`config.mk`:
```
export PLATFORM = asap7
export DESIGN_NAME = prog_seq_ctrl
export DESIGN_NICKNAME = d
export VERILOG_FILES = /design/src/rtl/prog_seq_pkg.sv /design/src/rtl/prog_seq_decode.sv /design/src/rtl/prog_seq_ctrl.sv
export SDC_FILE = /design/constraint.sdc
export NUM_CORES = 1
export LEC_CHECK = 0
export BUFFER_PORTS_ARGS = -buffer_cell BUFx2_ASAP7_75t_R
export CAP_MARGIN = 40
export CORE_ASPECT_RATIO = 1.2
export CORE_MARGIN = 1
export CORE_UTILIZATION = 55
export CORNER = BC
export DETAILED_ROUTE_END_ITERATION = 8
export MAX_ROUTING_LAYER = M5
export PLACE_DENSITY_LB_ADDON = 0.1
export SYNTH_ARGS = -nofsm -noshare
export SYNTH_HDL_FRONTEND = slang
export SYNTH_SLANG_ARGS = --single-unit
```
`constraint.sdc`:
```
# times in ps, capacitances in fF
create_clock -name clk -period 260 [get_ports clk]
set_clock_uncertainty 15 [all_clocks]
set_input_delay 52 -clock clk [delete_from_list [all_inputs] [get_ports clk]]
set_output_delay 52 -clock clk [all_outputs]
set_load 0.5 [all_outputs]
```
`src/rtl/prog_seq_pkg.sv`:
```
// Shared definitions for the program sequencer: FSM states, ALU opcodes,
// the halt instruction encoding and default program entry points.
package prog_seq_pkg;

   typedef enum logic [2:0] {
      S_IDLE,
      S_FETCH,
      S_DECODE,
      S_EXEC,
      S_MEM,
      S_WB,
      S_HALT
   } state_e;

   localparam logic [3:0] OP_ADD   = 4'h0;
   localparam logic [3:0] OP_ADDI  = 4'h1;
   localparam logic [3:0] OP_SUB   = 4'h2;
   localparam logic [3:0] OP_SHL   = 4'h3;
   localparam logic [3:0] OP_MEM   = 4'h4;
   localparam logic [3:0] OP_BEQ0  = 4'h5;
   localparam logic [3:0] OP_CMP4  = 4'h6;
   localparam logic [3:0] OP_XOR   = 4'h7;
   localparam logic [3:0] OP_CLR   = 4'h8;
   localparam logic [3:0] OP_OR    = 4'h9;
   localparam logic [3:0] OP_NOT   = 4'hA;
   localparam logic [3:0] OP_JMP   = 4'hB;
   localparam logic [3:0] OP_MAGIC = 4'hC;
   localparam logic [3:0] OP_SLT   = 4'hD;
   localparam logic [3:0] OP_ABS   = 4'hE;
   localparam logic [3:0] OP_NOP   = 4'hF;

   localparam logic [8:0] HALT_INSTR = 9'h1FF;

   localparam logic [7:0] PROG0_ADDR_DEF = 8'h00;
   localparam logic [7:0] PROG1_ADDR_DEF = 8'h5E;
   localparam logic [7:0] PROG2_ADDR_DEF = 8'hAB;

endpackage

```
`src/rtl/prog_seq_decode.sv`:
```
// Combinational instruction classifier.
//   instr_i     : latched instruction (opcode in the top 4 bits)
//   writes_rf_o : instruction writes the register file in WB
//   is_mem_o    : data-memory access (load or store)
//   is_add_o    : add instruction, overflow is tracked
//   is_halt_o   : instruction is the halt encoding
module prog_seq_decode
   import prog_seq_pkg::*;
#(
   parameter int unsigned INSTR_W = 9
) (
   input  logic [INSTR_W-1:0] instr_i,
   output logic               writes_rf_o,
   output logic               is_mem_o,
   output logic               is_add_o,
   output logic               is_halt_o
);

   logic [3:0] op;

   assign op = instr_i[INSTR_W-1 -: 4];

   always_comb begin
      writes_rf_o = 1'b1;
      unique case (op)
         OP_BEQ0, OP_JMP, OP_NOP: writes_rf_o = 1'b0;
         // bit 0 selects store (1) or load (0); only loads write back
         OP_MEM:                  writes_rf_o = ~instr_i[0];
         default:                 writes_rf_o = 1'b1;
      endcase
   end

   assign is_mem_o  = (op == OP_MEM);
   assign is_add_o  = (op == OP_ADD);
   assign is_halt_o = (instr_i == INSTR_W'(HALT_INSTR));

endmodule

```
`src/rtl/prog_seq_ctrl.sv`:
```
// Fetch/decode/execute/writeback sequencer for the 8-bit ALU datapath.
// Ports:
//   clk, rst_n                  : clock, asynchronous active-low reset
//   start, prog_sel             : launch a program (entry 0..2) from IDLE/HALT
//   busy, done                  : running / halted status
//   imem_req/addr/ack/rdata     : instruction fetch handshake
//   instr_o, alu_opcode         : latched instruction and its opcode
//   start_addr_o                : current program entry point
//   alu_out_i, branch_taken_i,
//   overflow_i                  : ALU results sampled in EXEC
//   rf_we                       : one-cycle register-file write strobe
//   dmem_req/we/ack             : data-memory handshake
//   ovf_sticky, instr_count     : sticky add overflow, retired count
module prog_seq_ctrl
   import prog_seq_pkg::*;
#(
   parameter int unsigned        PC_W       = 8,
   parameter int unsigned        INSTR_W    = 9,
   parameter int unsigned        CNT_W      = 16,
   parameter logic [PC_W-1:0]    PROG0_ADDR = PROG0_ADDR_DEF,
   parameter logic [PC_W-1:0]    PROG1_ADDR = PROG1_ADDR_DEF,
   parameter logic [PC_W-1:0]    PROG2_ADDR = PROG2_ADDR_DEF
) (
   input  logic               clk,
   input  logic               rst_n,
   input  logic               start,
   input  logic [1:0]         prog_sel,
   output logic               busy,
   output logic               done,
   output logic               imem_req,
   output logic [PC_W-1:0]    imem_addr,
   input  logic               imem_ack,
   input  logic [INSTR_W-1:0] imem_rdata,
   output logic [INSTR_W-1:0] instr_o,
   output logic [3:0]         alu_opcode,
   output logic [PC_W-1:0]    start_addr_o,
   input  logic [PC_W-1:0]    alu_out_i,
   input  logic               branch_taken_i,
   input  logic               overflow_i,
   output logic               rf_we,
   output logic               dmem_req,
   output logic               dmem_we,
   input  logic               dmem_ack,
   output logic               ovf_sticky,
   output logic [CNT_W-1:0]   instr_count
);

   state_e             state_q, state_d;
   logic [PC_W-1:0]    pc_q, pc_d;
   logic [PC_W-1:0]    start_addr_q, start_addr_d;
   logic [INSTR_W-1:0] instr_q, instr_d;
   logic [3:0]         opcode_q, opcode_d;
   logic               ovf_q, ovf_d;
   logic [CNT_W-1:0]   cnt_q, cnt_d;
   logic               br_q, br_d;
   logic [PC_W-1:0]    tgt_q, tgt_d;

   logic               dec_writes_rf;
   logic               dec_is_mem;
   logic               dec_is_add;
   logic               dec_is_halt;
   logic [PC_W-1:0]    sel_addr;
   logic               launch;

   prog_seq_decode #(
      .INSTR_W (INSTR_W)
   ) u_decode (
      .instr_i     (instr_q),
      .writes_rf_o (dec_writes_rf),
      .is_mem_o    (dec_is_mem),
      .is_add_o    (dec_is_add),
      .is_halt_o   (dec_is_halt)
   );

   always_comb begin
      sel_addr = PROG0_ADDR;
      unique case (prog_sel)
         2'd1:    sel_addr = PROG1_ADDR;
         2'd2:    sel_addr = PROG2_ADDR;
         default: sel_addr = PROG0_ADDR;
      endcase
   end

   // prog_sel = 3 is reserved and never launches
   assign launch = start && (prog_sel != 2'd3);

   always_comb begin
      state_d      = state_q;
      pc_d         = pc_q;
      start_addr_d = start_addr_q;
      instr_d      = instr_q;
      opcode_d     = opcode_q;
      ovf_d        = ovf_q;
      cnt_d        = cnt_q;
      br_d         = br_q;
      tgt_d        = tgt_q;
      unique case (state_q)
         S_IDLE, S_HALT: begin
            if (launch) begin
               state_d      = S_FETCH;
               pc_d         = sel_addr;
               start_addr_d = sel_addr;
               ovf_d        = 1'b0;
               cnt_d        = '0;
            end
         end
         S_FETCH: begin
            if (imem_ack) begin
               instr_d = imem_rdata;
               state_d = S_DECODE;
            end
         end
         S_DECODE: begin
            opcode_d = instr_q[INSTR_W-1 -: 4];
            // halt leaves PC on the halt instruction and retires nothing
            state_d  = dec_is_halt ? S_HALT : S_EXEC;
         end
         S_EXEC: begin
            br_d  = branch_taken_i;
            tgt_d = alu_out_i;
            if (dec_is_add) begin
               ovf_d = ovf_q | overflow_i;
            end
            state_d = dec_is_mem ? S_MEM : S_WB;
         end
         S_MEM: begin
            if (dmem_ack) begin
               state_d = S_WB;
            end
         end
         S_WB: begin
            pc_d = br_q ? tgt_q : pc_q + PC_W'(1);
            if (cnt_q != '1) begin
               cnt_d = cnt_q + CNT_W'(1);
            end
            state_d = S_FETCH;
         end
         default: state_d = S_IDLE;
      endcase
   end

   always_ff @(posedge clk or negedge rst_n) begin
      if (!rst_n) begin
         state_q      <= S_IDLE;
         pc_q         <= '0;
         start_addr_q <= '0;
         instr_q      <= '0;
         opcode_q     <= '1;
         ovf_q        <= 1'b0;
         cnt_q        <= '0;
         br_q         <= 1'b0;
         tgt_q        <= '0;
      end else begin
         state_q      <= state_d;
         pc_q         <= pc_d;
         start_addr_q <= start_addr_d;
         instr_q      <= instr_d;
         opcode_q     <= opcode_d;
         ovf_q        <= ovf_d;
         cnt_q        <= cnt_d;
         br_q         <= br_d;
         tgt_q        <= tgt_d;
      end
   end

   // Strobes decode straight from the state register so an async reset
   // drops them in the same instant.
   assign busy         = (state_q != S_IDLE) && (state_q != S_HALT);
   assign done         = (state_q == S_HALT);
   assign imem_req     = (state_q == S_FETCH);
   assign imem_addr    = pc_q;
   assign dmem_req     = (state_q == S_MEM);
   assign dmem_we      = dmem_req && instr_q[0];
   assign rf_we        = (state_q == S_WB) && dec_writes_rf;
   assign instr_o      = instr_q;
   assign alu_opcode   = opcode_q;
   assign start_addr_o = start_addr_q;
   assign ovf_sticky   = ovf_q;
   assign instr_count  = cnt_q;

endmodule

```
==> impl_metrics.env, run 1 <==
export IMPL_cts_tree="built"
export IMPL_final_hold_violation_count=0
export IMPL_gr_usage_m3=0.174
export IMPL_worst_path_largest_cell_delay_ps=55
export IMPL_synth_lib_cells_used_distinct=30
export IMPL_pwr_share_comb=0.503
export IMPL_max_slew_worst_pin_slew_ps=89.4
export IMPL_pwr_share_clk=0.101
export IMPL_worstPathCellList="BUFx3 -> AND3x1 -> BUFx2"
export IMPL_cts_made_buffers=5
export IMPL_fmax_ghz=3.99
export IMPL_r2r_end="instr_count[6]"
export IMPL_synthDominantCellAreaShare=0.462
export IMPL_rr_startpoint="instr_count[2]"
export IMPL_max_vdd_ir_drop_v=0.00549
export IMPL_ant_nets=0
export IMPL_row_count=35
export IMPL_cp_data_arrival_time_ps=184
export IMPL_timing_critical_path_required_ps=193
export IMPL_worst_setup_hold_path_clk_slew_ps=33
export IMPL_synth_largest_area_cell="DFFASRHQNx1_ASAP7_75t_R"
export IMPL_worst_path_max_delay_cell="DFFASRHQNx1_ASAP7_75t_R"
export IMPL_cap_violations=0
export IMPL_cts_root_buffer_cell="BUFx2_ASAP7_75t_R"
export IMPL_dr_pass1_iters=4
export IMPL_cp_start_kind="register"
export IMPL_finalCritPeriodShare=0.965
export IMPL_ctsHtreeMaxLevel=2
export IMPL_timing_final_setup_violations=0
export IMPL_chipHeight_um=11.7
export IMPL_ys_warn_count=1
export IMPL_globalplace_congestion=0.609
export IMPL_full_die_area_sq_um=119
export IMPL_grt_usage=0.117
export IMPL_vias=3220
export IMPL_nFillCells=444
export IMPL_hold_path_class="in2async"
export IMPL_grt_pass1_vias=3171
export IMPL_mappedNetlistArea_sq_um=43.5
export IMPL_cts_repair_timing_setup_buffer_count=0
export IMPL_antenna_diode_count=0
export IMPL_synth_avg_cell_area_sq_um=0.136
export IMPL_cts_resized_gates=0
export IMPL_cpLargestDelayFamily="flip-flops"
export IMPL_grtUsagem2=0.202
export IMPL_share_seq_of_total_power=0.396
export IMPL_asyncSetResetFlopFracSynth=1.00
export IMPL_clock_latency_ps=42
export IMPL_path_buf_inv=2
export IMPL_post_synth_inst_count=320
export IMPL_synth_area_leaders="DFFASRHQNx1_ASAP7_75t_R 46%, AO21x1_ASAP7_75t_R 6.8%, INVx1_ASAP7_75t_R 5.1%, AND3x1_ASAP7_75t_R 5.0%, OA211x2_ASAP7_75t_R 3.8%"
export IMPL_drive_above_1_share=0.330
export IMPL_core_area_sq_um=76.0
export IMPL_cts_sink_count=53
export IMPL_maximum_number_of_pins_on_one_net_before_global_route_repair=29
export IMPL_power_switching_mw=0.574
export IMPL_cts_hold_buffers=0
export IMPL_status="complete, no violations"
export IMPL_critical_path_max_fanout=11
export IMPL_most_frequently_used_flop_master_after_synthesis="DFFASRHQNx1_ASAP7_75t_R"
export IMPL_syn_to_final_growth_pct=22.3
export IMPL_initial_utilization=0.572
export IMPL_power_static_leakage_nw=25.7
export IMPL_die_width_um=10.1
export IMPL_timing_reg2reg_setup_slack_ps=23
export IMPL_endpoint_kind="primary output"
export IMPL_portBuffers=77
export IMPL_power_per_cell_area_nw_per_um2=27800
export IMPL_global_route_overflow_total=0
export IMPL_detail_route_iter0_violations=84
export IMPL_rsz0062_at_grt="false"
export IMPL_gr_usage_m4=0.0366
export IMPL_totalPowerFinal_mw=1.48
export IMPL_routed_wirelength_um=816
export IMPL_max_slew_margin_rel=0.721
export IMPL_switching_share=0.388
export IMPL_final_net_count=469
export IMPL_wire_length_of_the_first_global_routing_pass_um=1400
export IMPL_ys_seq_elements=53
export IMPL_ios=78
export IMPL_routed_via_density=6.28
export IMPL_timing_worst_setup_path_type="reg2out"
export IMPL_summed_negative_setup_slack_over_all_endpoints_ps=0
export IMPL_synth_seq_area_share=0.462
export IMPL_cellInternalPower_mw=0.906
export IMPL_detail_route_wl_per_cell_um=1.59
export IMPL_timing_reg2reg_worst_path_depth=6
export IMPL_drc=0
export IMPL_number_of_slew_limit_violations_in_the_final_report=0
export IMPL_layout_min_cycle_time_ps=251
export IMPL_dp_final_hpwl_um=641
export IMPL_gr_max_usage_layer="M2"
export IMPL_cts_max_path_buffers=2
==> final cells by class <==
class | instances | area [sq um] | area share
Clock inverter | 1 | 0.0729 | 0.00137
Timing Repair Buffer | 87 | 6.55 | 0.123
Tie cell | 53 | 2.32 | 0.0436
Sequential cell | 53 | 20.1 | 0.378
Inverter | 51 | 2.23 | 0.0420
Clock buffer | 6 | 0.598 | 0.0112
Tap cell | 70 | 2.04 | 0.0384
Multi-Input combinational cell | 192 | 19.3 | 0.362
==> state kept, by name, summed over array words and instances (netlist names), 3 cells and up <==
signal        count
instr_count      16
instr_o           9
imem_addr         8
tgt_q             8
alu_opcode        4
start_addr_o      3
state_q           3
==> power by group through the flow <==
stage / registers [mW] / logic, mW / clock network (mW)
4_1_cts: 0.587 / 0.749 / 0.151
5_1_grt: 0.599 / 0.788 / 0.158
2_1_floorplan: 0.565 / 0.604 / 0
3_3_place_gp: 0.594 / 0.738 / 0
3_5_place_dp: 0.596 / 0.745 / 0
6_report: 0.586 / 0.745 / 0.149
==> cell usage after synthesis, types with 8 or more instances <==
library cell	n
AND3x1_ASAP7_75t_R	25
AO21x1_ASAP7_75t_R	34
BUFx2_ASAP7_75t_R	20
DFFASRHQNx1_ASAP7_75t_R	53
INVx1_ASAP7_75t_R	51
NAND2x1_ASAP7_75t_R	12
NOR2x1_ASAP7_75t_R	16
OA211x2_ASAP7_75t_R	14
OA21x2_ASAP7_75t_R	13
OAI21x1_ASAP7_75t_R	13
OR2x2_ASAP7_75t_R	8
OR3x1_ASAP7_75t_R	16
==> worst reg2reg max path: cells and delay by family, from the launching register on <==
family | cells | stage delay, ps
simple gates | 2 | 77
buf+inv | 1 | 28
flops | 1 | 58
compound gates | 3 | 59
==> metal layers <==
layer  part of all wire  wire length [um]
M6                    0                 0
M7                    0                 0
M5                0.045                37
M2                 0.36               296
M4                 0.11                86
M3                 0.49               396
==> logic make-up (layout without fill, tap and decap cells) <==
group                     after synthesis  after routing  share of synthesized area
xor gates and xnor gates                4              4                     0.0148
AOI/OAI and AO/OA                      90             90                      0.223
other                                   1             53                    0.00101
and+or+nand+nor                        98             98                      0.206
DFF                                    53             53                      0.462
buffers and inverters                  74            145                     0.0936
==> metrics by stage <==
stage               setup WS (ps)  hold slack, ps  instances  cell area (sq um)   util
global placement             30.8            23.5        506               52.5  0.690
CTS                          5.83            2.32        513               53.2  0.699
global route                 1.60          0.0532        513               53.2  0.699
finish                       9.18            2.56        513               53.2  0.699
detailed placement           27.4            23.6        506               52.5  0.690
floorplan                    35.4            11.2        372               45.7      -
==> cell usage in the layout, fill, tap and decap left out, types with 2 or more instances in the layout <==
master,synthesis,layout
XNOR2x2_ASAP7_75t_R,4,4
NAND2x1_ASAP7_75t_R,12,12
AND3x1_ASAP7_75t_R,25,24
OR2x2_ASAP7_75t_R,8,8
OR5x1_ASAP7_75t_R,3,3
AOI21x1_ASAP7_75t_R,7,7
OA21x2_ASAP7_75t_R,13,13
OA211x2_ASAP7_75t_R,14,14
BUFx2_ASAP7_75t_R,20,82
AO21x1_ASAP7_75t_R,34,34
OR4x1_ASAP7_75t_R,5,5
AOI211x1_ASAP7_75t_R,4,4
AND2x2_ASAP7_75t_R,6,6
AOI22x1_ASAP7_75t_R,2,2
BUFx3_ASAP7_75t_R,1,9
DFFASRHQNx1_ASAP7_75t_R,53,53
OR3x1_ASAP7_75t_R,16,16
AND4x1_ASAP7_75t_R,2,2
INVx1_ASAP7_75t_R,51,51
OAI21x1_ASAP7_75t_R,13,13
OR3x4_ASAP7_75t_R,2,2
TIEHIx1_ASAP7_75t_R,1,53
NOR2x1_ASAP7_75t_R,16,16
==> worst max-delay path by stage <==
stage	cells past startpoint	end	slack [ps]	startpoint
2_1_floorplan	6	instr_count[11]	35	instr_count[2]
4_1_cts	4	rf_we	6	state_q[1]
6_report	3	imem_req	9	state_q[2]
3_3_place_gp	6	instr_count[5]	31	instr_count[2]
5_1_grt	5	dmem_we	2	state_q[2]
3_5_place_dp	6	instr_count[5]	27	instr_count[2]
Power figures use the tool's default switching activity.
==> run 2, diff against run 1 <==
RECOVER_POWER = 25   (was default)
==> run 2 against run 1 <==
Sequential power about the same. Critical path depth is the same. Via count did not move. Clock power is essentially flat. Power is essentially flat. Non-clock buffer count stayed put. Die area stayed put. Combinational power barely moved. Clock-buffer cell count unchanged. Critical endpoint unchanged. Cell area down 0.14%. Sequential share of layout area grew 0.052 points.
==> impl_metrics.env, run 2 (same netlist as run 1, synthesis figures left out) <==
export IMPL_syn_to_final_growth_pct=22.2
export IMPL_timing_worst_setup_path_type="reg2out"
export IMPL_cts_tree="built"
export IMPL_final_cell_mix="83 x BUFx2_ASAP7_75t_R, 53 x DFFASRHQNx1_ASAP7_75t_R, 53 x TIEHIx1_ASAP7_75t_R"
export IMPL_multiInputGateArea_sq_um=19.3
export IMPL_core_area_sq_um=76.0
export IMPL_die_width_um=10.1
export IMPL_chipHeight_um=11.7
export IMPL_globalplace_congestion=0.609
export IMPL_grt_pass1_vias=3171
export IMPL_status="complete, no violations"
export IMPL_clock_latency_ps=42
export IMPL_fmax_ghz=3.99
export IMPL_post_place_cells=506
export IMPL_rsz0062_at_grt="false"
export IMPL_finish_cell_count_without_fillers=513
export IMPL_endpoint_kind="primary output"
export IMPL_routed_wirelength_um=816
export IMPL_layout_commonest_cell="BUFx2_ASAP7_75t_R"
export IMPL_power_per_cell_area_nw_per_um2=27900
export IMPL_summed_negative_setup_slack_over_all_endpoints_ps=0
export IMPL_portBuffers=77
export IMPL_dp_final_hpwl_um=641
export IMPL_final_hold_violation_count=0
export IMPL_wire_length_of_the_first_global_routing_pass_um=1400
export IMPL_global_route_overflow_total=0
export IMPL_timing_final_setup_violations=0
export IMPL_ios=78
export IMPL_cts_made_buffers=5
export IMPL_initial_utilization=0.572
export IMPL_final_net_count=469
export IMPL_detail_route_iter0_violations=84
export IMPL_critical_path_max_fanout=11
export IMPL_cts_repair_timing_setup_buffer_count=0
export IMPL_layout_min_cycle_time_ps=251
export IMPL_timing_critical_path_required_ps=193
export IMPL_number_of_slew_limit_violations_in_the_final_report=0
export IMPL_max_slew_worst_pin_slew_ps=94.1
export IMPL_cts_sink_count=53
export IMPL_cp_start_kind="register"
export IMPL_finalCritPeriodShare=0.965
export IMPL_sequential_cell_area_sq_um=20.1
export IMPL_power_static_leakage_nw=25.6
export IMPL_largest_register_ff_count=16
export IMPL_cts_max_path_buffers=2
export IMPL_grt_usage=0.117
export IMPL_max_slew_margin_rel=0.706
export IMPL_nFillCells=443
export IMPL_maximum_number_of_pins_on_one_net_before_global_route_repair=29
export IMPL_full_die_area_sq_um=119
export IMPL_max_vdd_ir_drop_v=0.00549
export IMPL_drc=0
export IMPL_detail_route_wl_per_cell_um=1.59
export IMPL_ant_nets=0
export IMPL_dr_pass1_iters=4
export IMPL_worst_setup_hold_path_clk_slew_ps=33
export IMPL_hold_path_class="in2async"
export IMPL_cap_violations=0
export IMPL_row_count=35
export IMPL_ctsHtreeMaxLevel=2
export IMPL_cp_data_arrival_time_ps=184
export IMPL_vias=3220
export IMPL_cts_root_buffer_cell="BUFx2_ASAP7_75t_R"
export IMPL_drive_above_1_share=0.330
export IMPL_antenna_diode_count=0
export IMPL_routed_via_density=6.28
run 2: cell types whose count changed in the layout (fill, tap and decap cells not counted):
cell and delta:
BUFx2_ASAP7_75t_R +1, BUFx6f_ASAP7_75t_R -1
run 2: power breakdown:
group          leakage [nW]  total [mW]  internal, mW  switching, mW
clock                 0.495       0.149        0.0549         0.0942
combinational          19.1       0.744         0.400          0.344
sequential             5.95       0.586         0.450          0.136
run 2: through the flow:
step / hold WS [ps] / instance area, sq um / util / total power [mW] / setup WS [ps]
2_1_floorplan: 11.2 / 45.7 / - / 1.17 / 35.4
3_3_place_gp: 23.5 / 52.5 / 0.690 / 1.33 / 30.8
3_5_place_dp: 23.6 / 52.5 / 0.690 / 1.34 / 27.4
4_1_cts: 2.32 / 53.2 / 0.699 / 1.49 / 5.83
5_1_grt: 0.0532 / 53.1 / 0.698 / 1.54 / 1.60
6_report: 1.88 / 53.1 / 0.698 / 1.48 / 9.18
run 2: worst max-delay path: stages (launching register included):
cell                     delay, ps
DFFASRHQNx1_ASAP7_75t_R         55
BUFx3_ASAP7_75t_R               21
AND3x1_ASAP7_75t_R              42
BUFx2_ASAP7_75t_R               22
run 2: layout make-up:
type / instances / share of cell area
Clock inverter: 1 / 0.00137
Multi-Input combinational cell: 192 / 0.363
Tap cell: 70 / 0.0384
Sequential cell: 53 / 0.378
Clock buffer: 6 / 0.0113
Inverter: 51 / 0.0420
Tie cell: 53 / 0.0437
Timing Repair Buffer: 87 / 0.122
run 2: final timing paths:
check / from / end / slack [ps] / cells past startpoint
setup / recovery: state_q[2] / imem_req / 9 / 3
setup reg to reg: instr_count[2] / instr_count[6] / 23 / 6
hold reg to reg: start_addr_o[5] / start_addr_o[5] / 24 / 1
hold / removal: rst_n / instr_o[7] / 2 / 1
min in group clk: alu_out_i[2] / tgt_q[2] / 3 / 2
max in group asynchronous: rst_n / instr_count[8] / 144 / 2
run 2: what timing repair did:
action                                  4_1_cts  5_1_grt
resized for setup                             0        1
hold buffers                                  0        0
endpoints found under the setup margin        0        1
run 2: routing by layer:
metal / wire (um) / up-vias / share of wire / global-route usage
M3: 396 / 189 / 0.49 / 0.174
M2: 296 / 1734 / 0.36 / 0.202
M5: 37 / 0 / 0.045 / 0.0281
M6: 0 / 0 / 0 / -
M1: - / 1261 / - / -
M7: 0 / - / 0 / -
M4: 86 / 36 / 0.11 / 0.0366
==> run 3, diff against run 2 <==
CAP_MARGIN = default   (was 40)
CORE_MARGIN = 2.5   (was 1)
==> run 3 against run 2 <==
Power is 1.2% higher. Core utilization is 1.2 points higher. Die area up 63%. Cell area rose by 1.8%. Critical path depth grew 1. Clock-buffer cell count stayed put. Hold slack gained 1.9 ps. Critical endpoint is now rf_we. Largest power group unchanged.
==> impl_metrics.env, run 3 (same netlist as run 1, synthesis figures left out) <==
export IMPL_max_slew_worst_pin_slew_ps=115
export IMPL_final_hold_violation_count=0
export IMPL_dr_pass1_iters=4
export IMPL_dp_final_hpwl_um=772
export IMPL_cellInternalPower_mw=0.909
export IMPL_power_switching_mw=0.589
export IMPL_sequential_cell_area_sq_um=20.1
export IMPL_largest_register_ff_count=16
export IMPL_finish_cell_count_without_fillers=526
export IMPL_cts_root_buffer_cell="BUFx2_ASAP7_75t_R"
export IMPL_row_count=35
export IMPL_endpoint_kind="primary output"
export IMPL_initial_utilization=0.572
export IMPL_portBuffers=77
export IMPL_dr_max_layer_used="M5"
export IMPL_path_buf_inv=2
export IMPL_number_of_slew_limit_violations_in_the_final_report=0
export IMPL_final_cell_mix="92 x BUFx2_ASAP7_75t_R, 53 x DFFASRHQNx1_ASAP7_75t_R, 53 x TIEHIx1_ASAP7_75t_R"
export IMPL_summed_negative_setup_slack_over_all_endpoints_ps=0
export IMPL_wire_length_of_the_first_global_routing_pass_um=1540
export IMPL_post_place_cells=507
export IMPL_layout_min_cycle_time_ps=248
export IMPL_share_seq_of_total_power=0.390
export IMPL_power_per_cell_area_nw_per_um2=27700
export IMPL_cts_made_buffers=5
export IMPL_drt_m2_wl_um=333
export IMPL_routed_wirelength_um=962
export IMPL_pwr_share_comb=0.510
export IMPL_cp_data_arrival_time_ps=181
export IMPL_max_slew_margin_rel=0.639
export IMPL_detail_route_wl_per_cell_um=1.83
export IMPL_drc=0
export IMPL_place_ws_ps=29.1
export IMPL_core_area_sq_um=76.0
export IMPL_full_die_area_sq_um=193
export IMPL_chipHeight_um=14.7
export IMPL_rsz0062_at_grt="false"
export IMPL_m3_length_um=446
export IMPL_globalplace_congestion=0.620
export IMPL_detail_route_iter0_violations=123
export IMPL_fmax_ghz=4.04
export IMPL_clock_latency_ps=43
export IMPL_rr_startpoint="state_q[2]"
export IMPL_drive_above_1_share=0.349
export IMPL_antenna_diode_count=0
export IMPL_worst_path_largest_cell_delay_ps=51
export IMPL_worst_path_max_delay_cell="DFFASRHQNx1_ASAP7_75t_R"
export IMPL_worst_setup_hold_path_clk_slew_ps=35
export IMPL_cap_violations=0
export IMPL_m4_wirelength_um=132
export IMPL_nFillCells=460
export IMPL_power_static_leakage_nw=26.3
export IMPL_final_net_count=481
export IMPL_die_width_um=13.1
export IMPL_syn_to_final_growth_pct=24.4
export IMPL_r2r_end="instr_count[3]"
export IMPL_timing_critical_path_required_ps=193
export IMPL_multiInputGateArea_sq_um=19.3
export IMPL_cts_sink_count=53
export IMPL_ant_nets=0
export IMPL_setup_ws_ps=12.4
export IMPL_max_vdd_ir_drop_v=0.00602
export IMPL_vias=3274
export IMPL_layout_commonest_cell="BUFx2_ASAP7_75t_R"
export IMPL_status="complete, no violations"
export IMPL_ios=78
export IMPL_worstPathCellList="INVx1 -> AND3x2 -> OA211x2 -> BUFx2"
export IMPL_cpLargestDelayFamily="flip-flops"
export IMPL_routed_via_density=6.22
export IMPL_critical_path_max_fanout=6
export IMPL_timing_reg2reg_worst_path_depth=7
export IMPL_pwr_share_clk=0.099
export IMPL_grt_usage=0.0785
export IMPL_switching_share=0.393
export IMPL_hold_path_class="in2async"
export IMPL_global_route_overflow_total=0
export IMPL_cp_start_kind="register"
export IMPL_maximum_number_of_pins_on_one_net_before_global_route_repair=31
export IMPL_grt_pass1_vias=3053
export IMPL_cts_tree="built"
export IMPL_ctsHtreeMaxLevel=2
export IMPL_timing_reg2reg_setup_slack_ps=23
export IMPL_timing_worst_setup_path_type="reg2out"
export IMPL_finalCritPeriodShare=0.952
export IMPL_cts_max_path_buffers=2
export IMPL_timing_final_setup_violations=0
==> run 3: cell types whose count changed in the layout (fill, tap and decap cells not counted) <==
cell,previous run,this run
BUFx12_ASAP7_75t_R,1,0
INVx4_ASAP7_75t_R,0,1
BUFx2_ASAP7_75t_R,83,92
BUFx8_ASAP7_75t_R,0,1
BUFx3_ASAP7_75t_R,9,12
==> run 3: power groups by stage <==
stage               Sequential, mW  Combinational, mW  Clock [mW]
finish                       0.585              0.764       0.149
global route                 0.595              0.813       0.160
CTS                          0.586              0.767       0.151
detailed placement           0.596              0.759           0
global placement             0.594              0.752           0
floorplan                    0.565              0.604           0
==> run 3: worst reg2reg max path, stage by stage (launching register included) <==
cell	delay [ps]
DFFASRHQNx1_ASAP7_75t_R	51
BUFx3_ASAP7_75t_R	19
XNOR2x2_ASAP7_75t_R	23
AND4x2_ASAP7_75t_R	36
OAI22x1_ASAP7_75t_R	21
BUFx3_ASAP7_75t_R	28
OAI21x1_ASAP7_75t_R	13
OA211x2_ASAP7_75t_R	20
==> run 3: timing repair <==
item | 4_1_cts | 5_1_grt
endpoints found under the setup margin | 1 | 1
endpoints found under the hold margin | 0 | 9
resized for setup | 0 | 1
hold buffers | 0 | 9
setup buffers | 1 | 1
cloned | 0 | 0
==> run 3: final cells by class <==
| type | instances | area share |
|---|---|---|
| tie | 53 | 0.0429 |
| clock inverter | 2 | 0.00297 |
| sequential | 53 | 0.372 |
| tap | 70 | 0.0378 |
| timing repair buffer | 99 | 0.137 |
| clock buffer | 6 | 0.00998 |
| inverter | 51 | 0.0413 |
| multi-input combinational | 192 | 0.357 |
==> run 3: per-stage QoR <==
stage	utilization	cell area [sq um]	power [mW]	hold slack, ps
global route	0.711	54.0	1.57	1.04
finish	0.711	54.0	1.50	3.74
floorplan	-	45.7	1.17	11.2
detailed placement	0.691	52.5	1.36	24.0
CTS	0.701	53.3	1.50	1.34
global placement	0.691	52.5	1.35	24.0
==> run 3: per-layer routing <==
metal,up-vias,GRT usage
M1,1286,-
M2,1707,0.125
M3,235,0.116
M4,46,0.0345
M5,0,0.0192
M6,0,-
M7,-,-
==> run 3: worst max path at each step <==
stage	startpoint	endpoint	slack [ps]	cells after the start
6_report	state_q[2]	rf_we	12	4
5_1_grt	state_q[2]	rf_we	3	4
3_3_place_gp	prog_sel[1]	instr_count[3]	34	7
3_5_place_dp	instr_count[0]	instr_count[5]	29	6
4_1_cts	state_q[1]	rf_we	4	4
2_1_floorplan	instr_count[2]	instr_count[11]	35	6
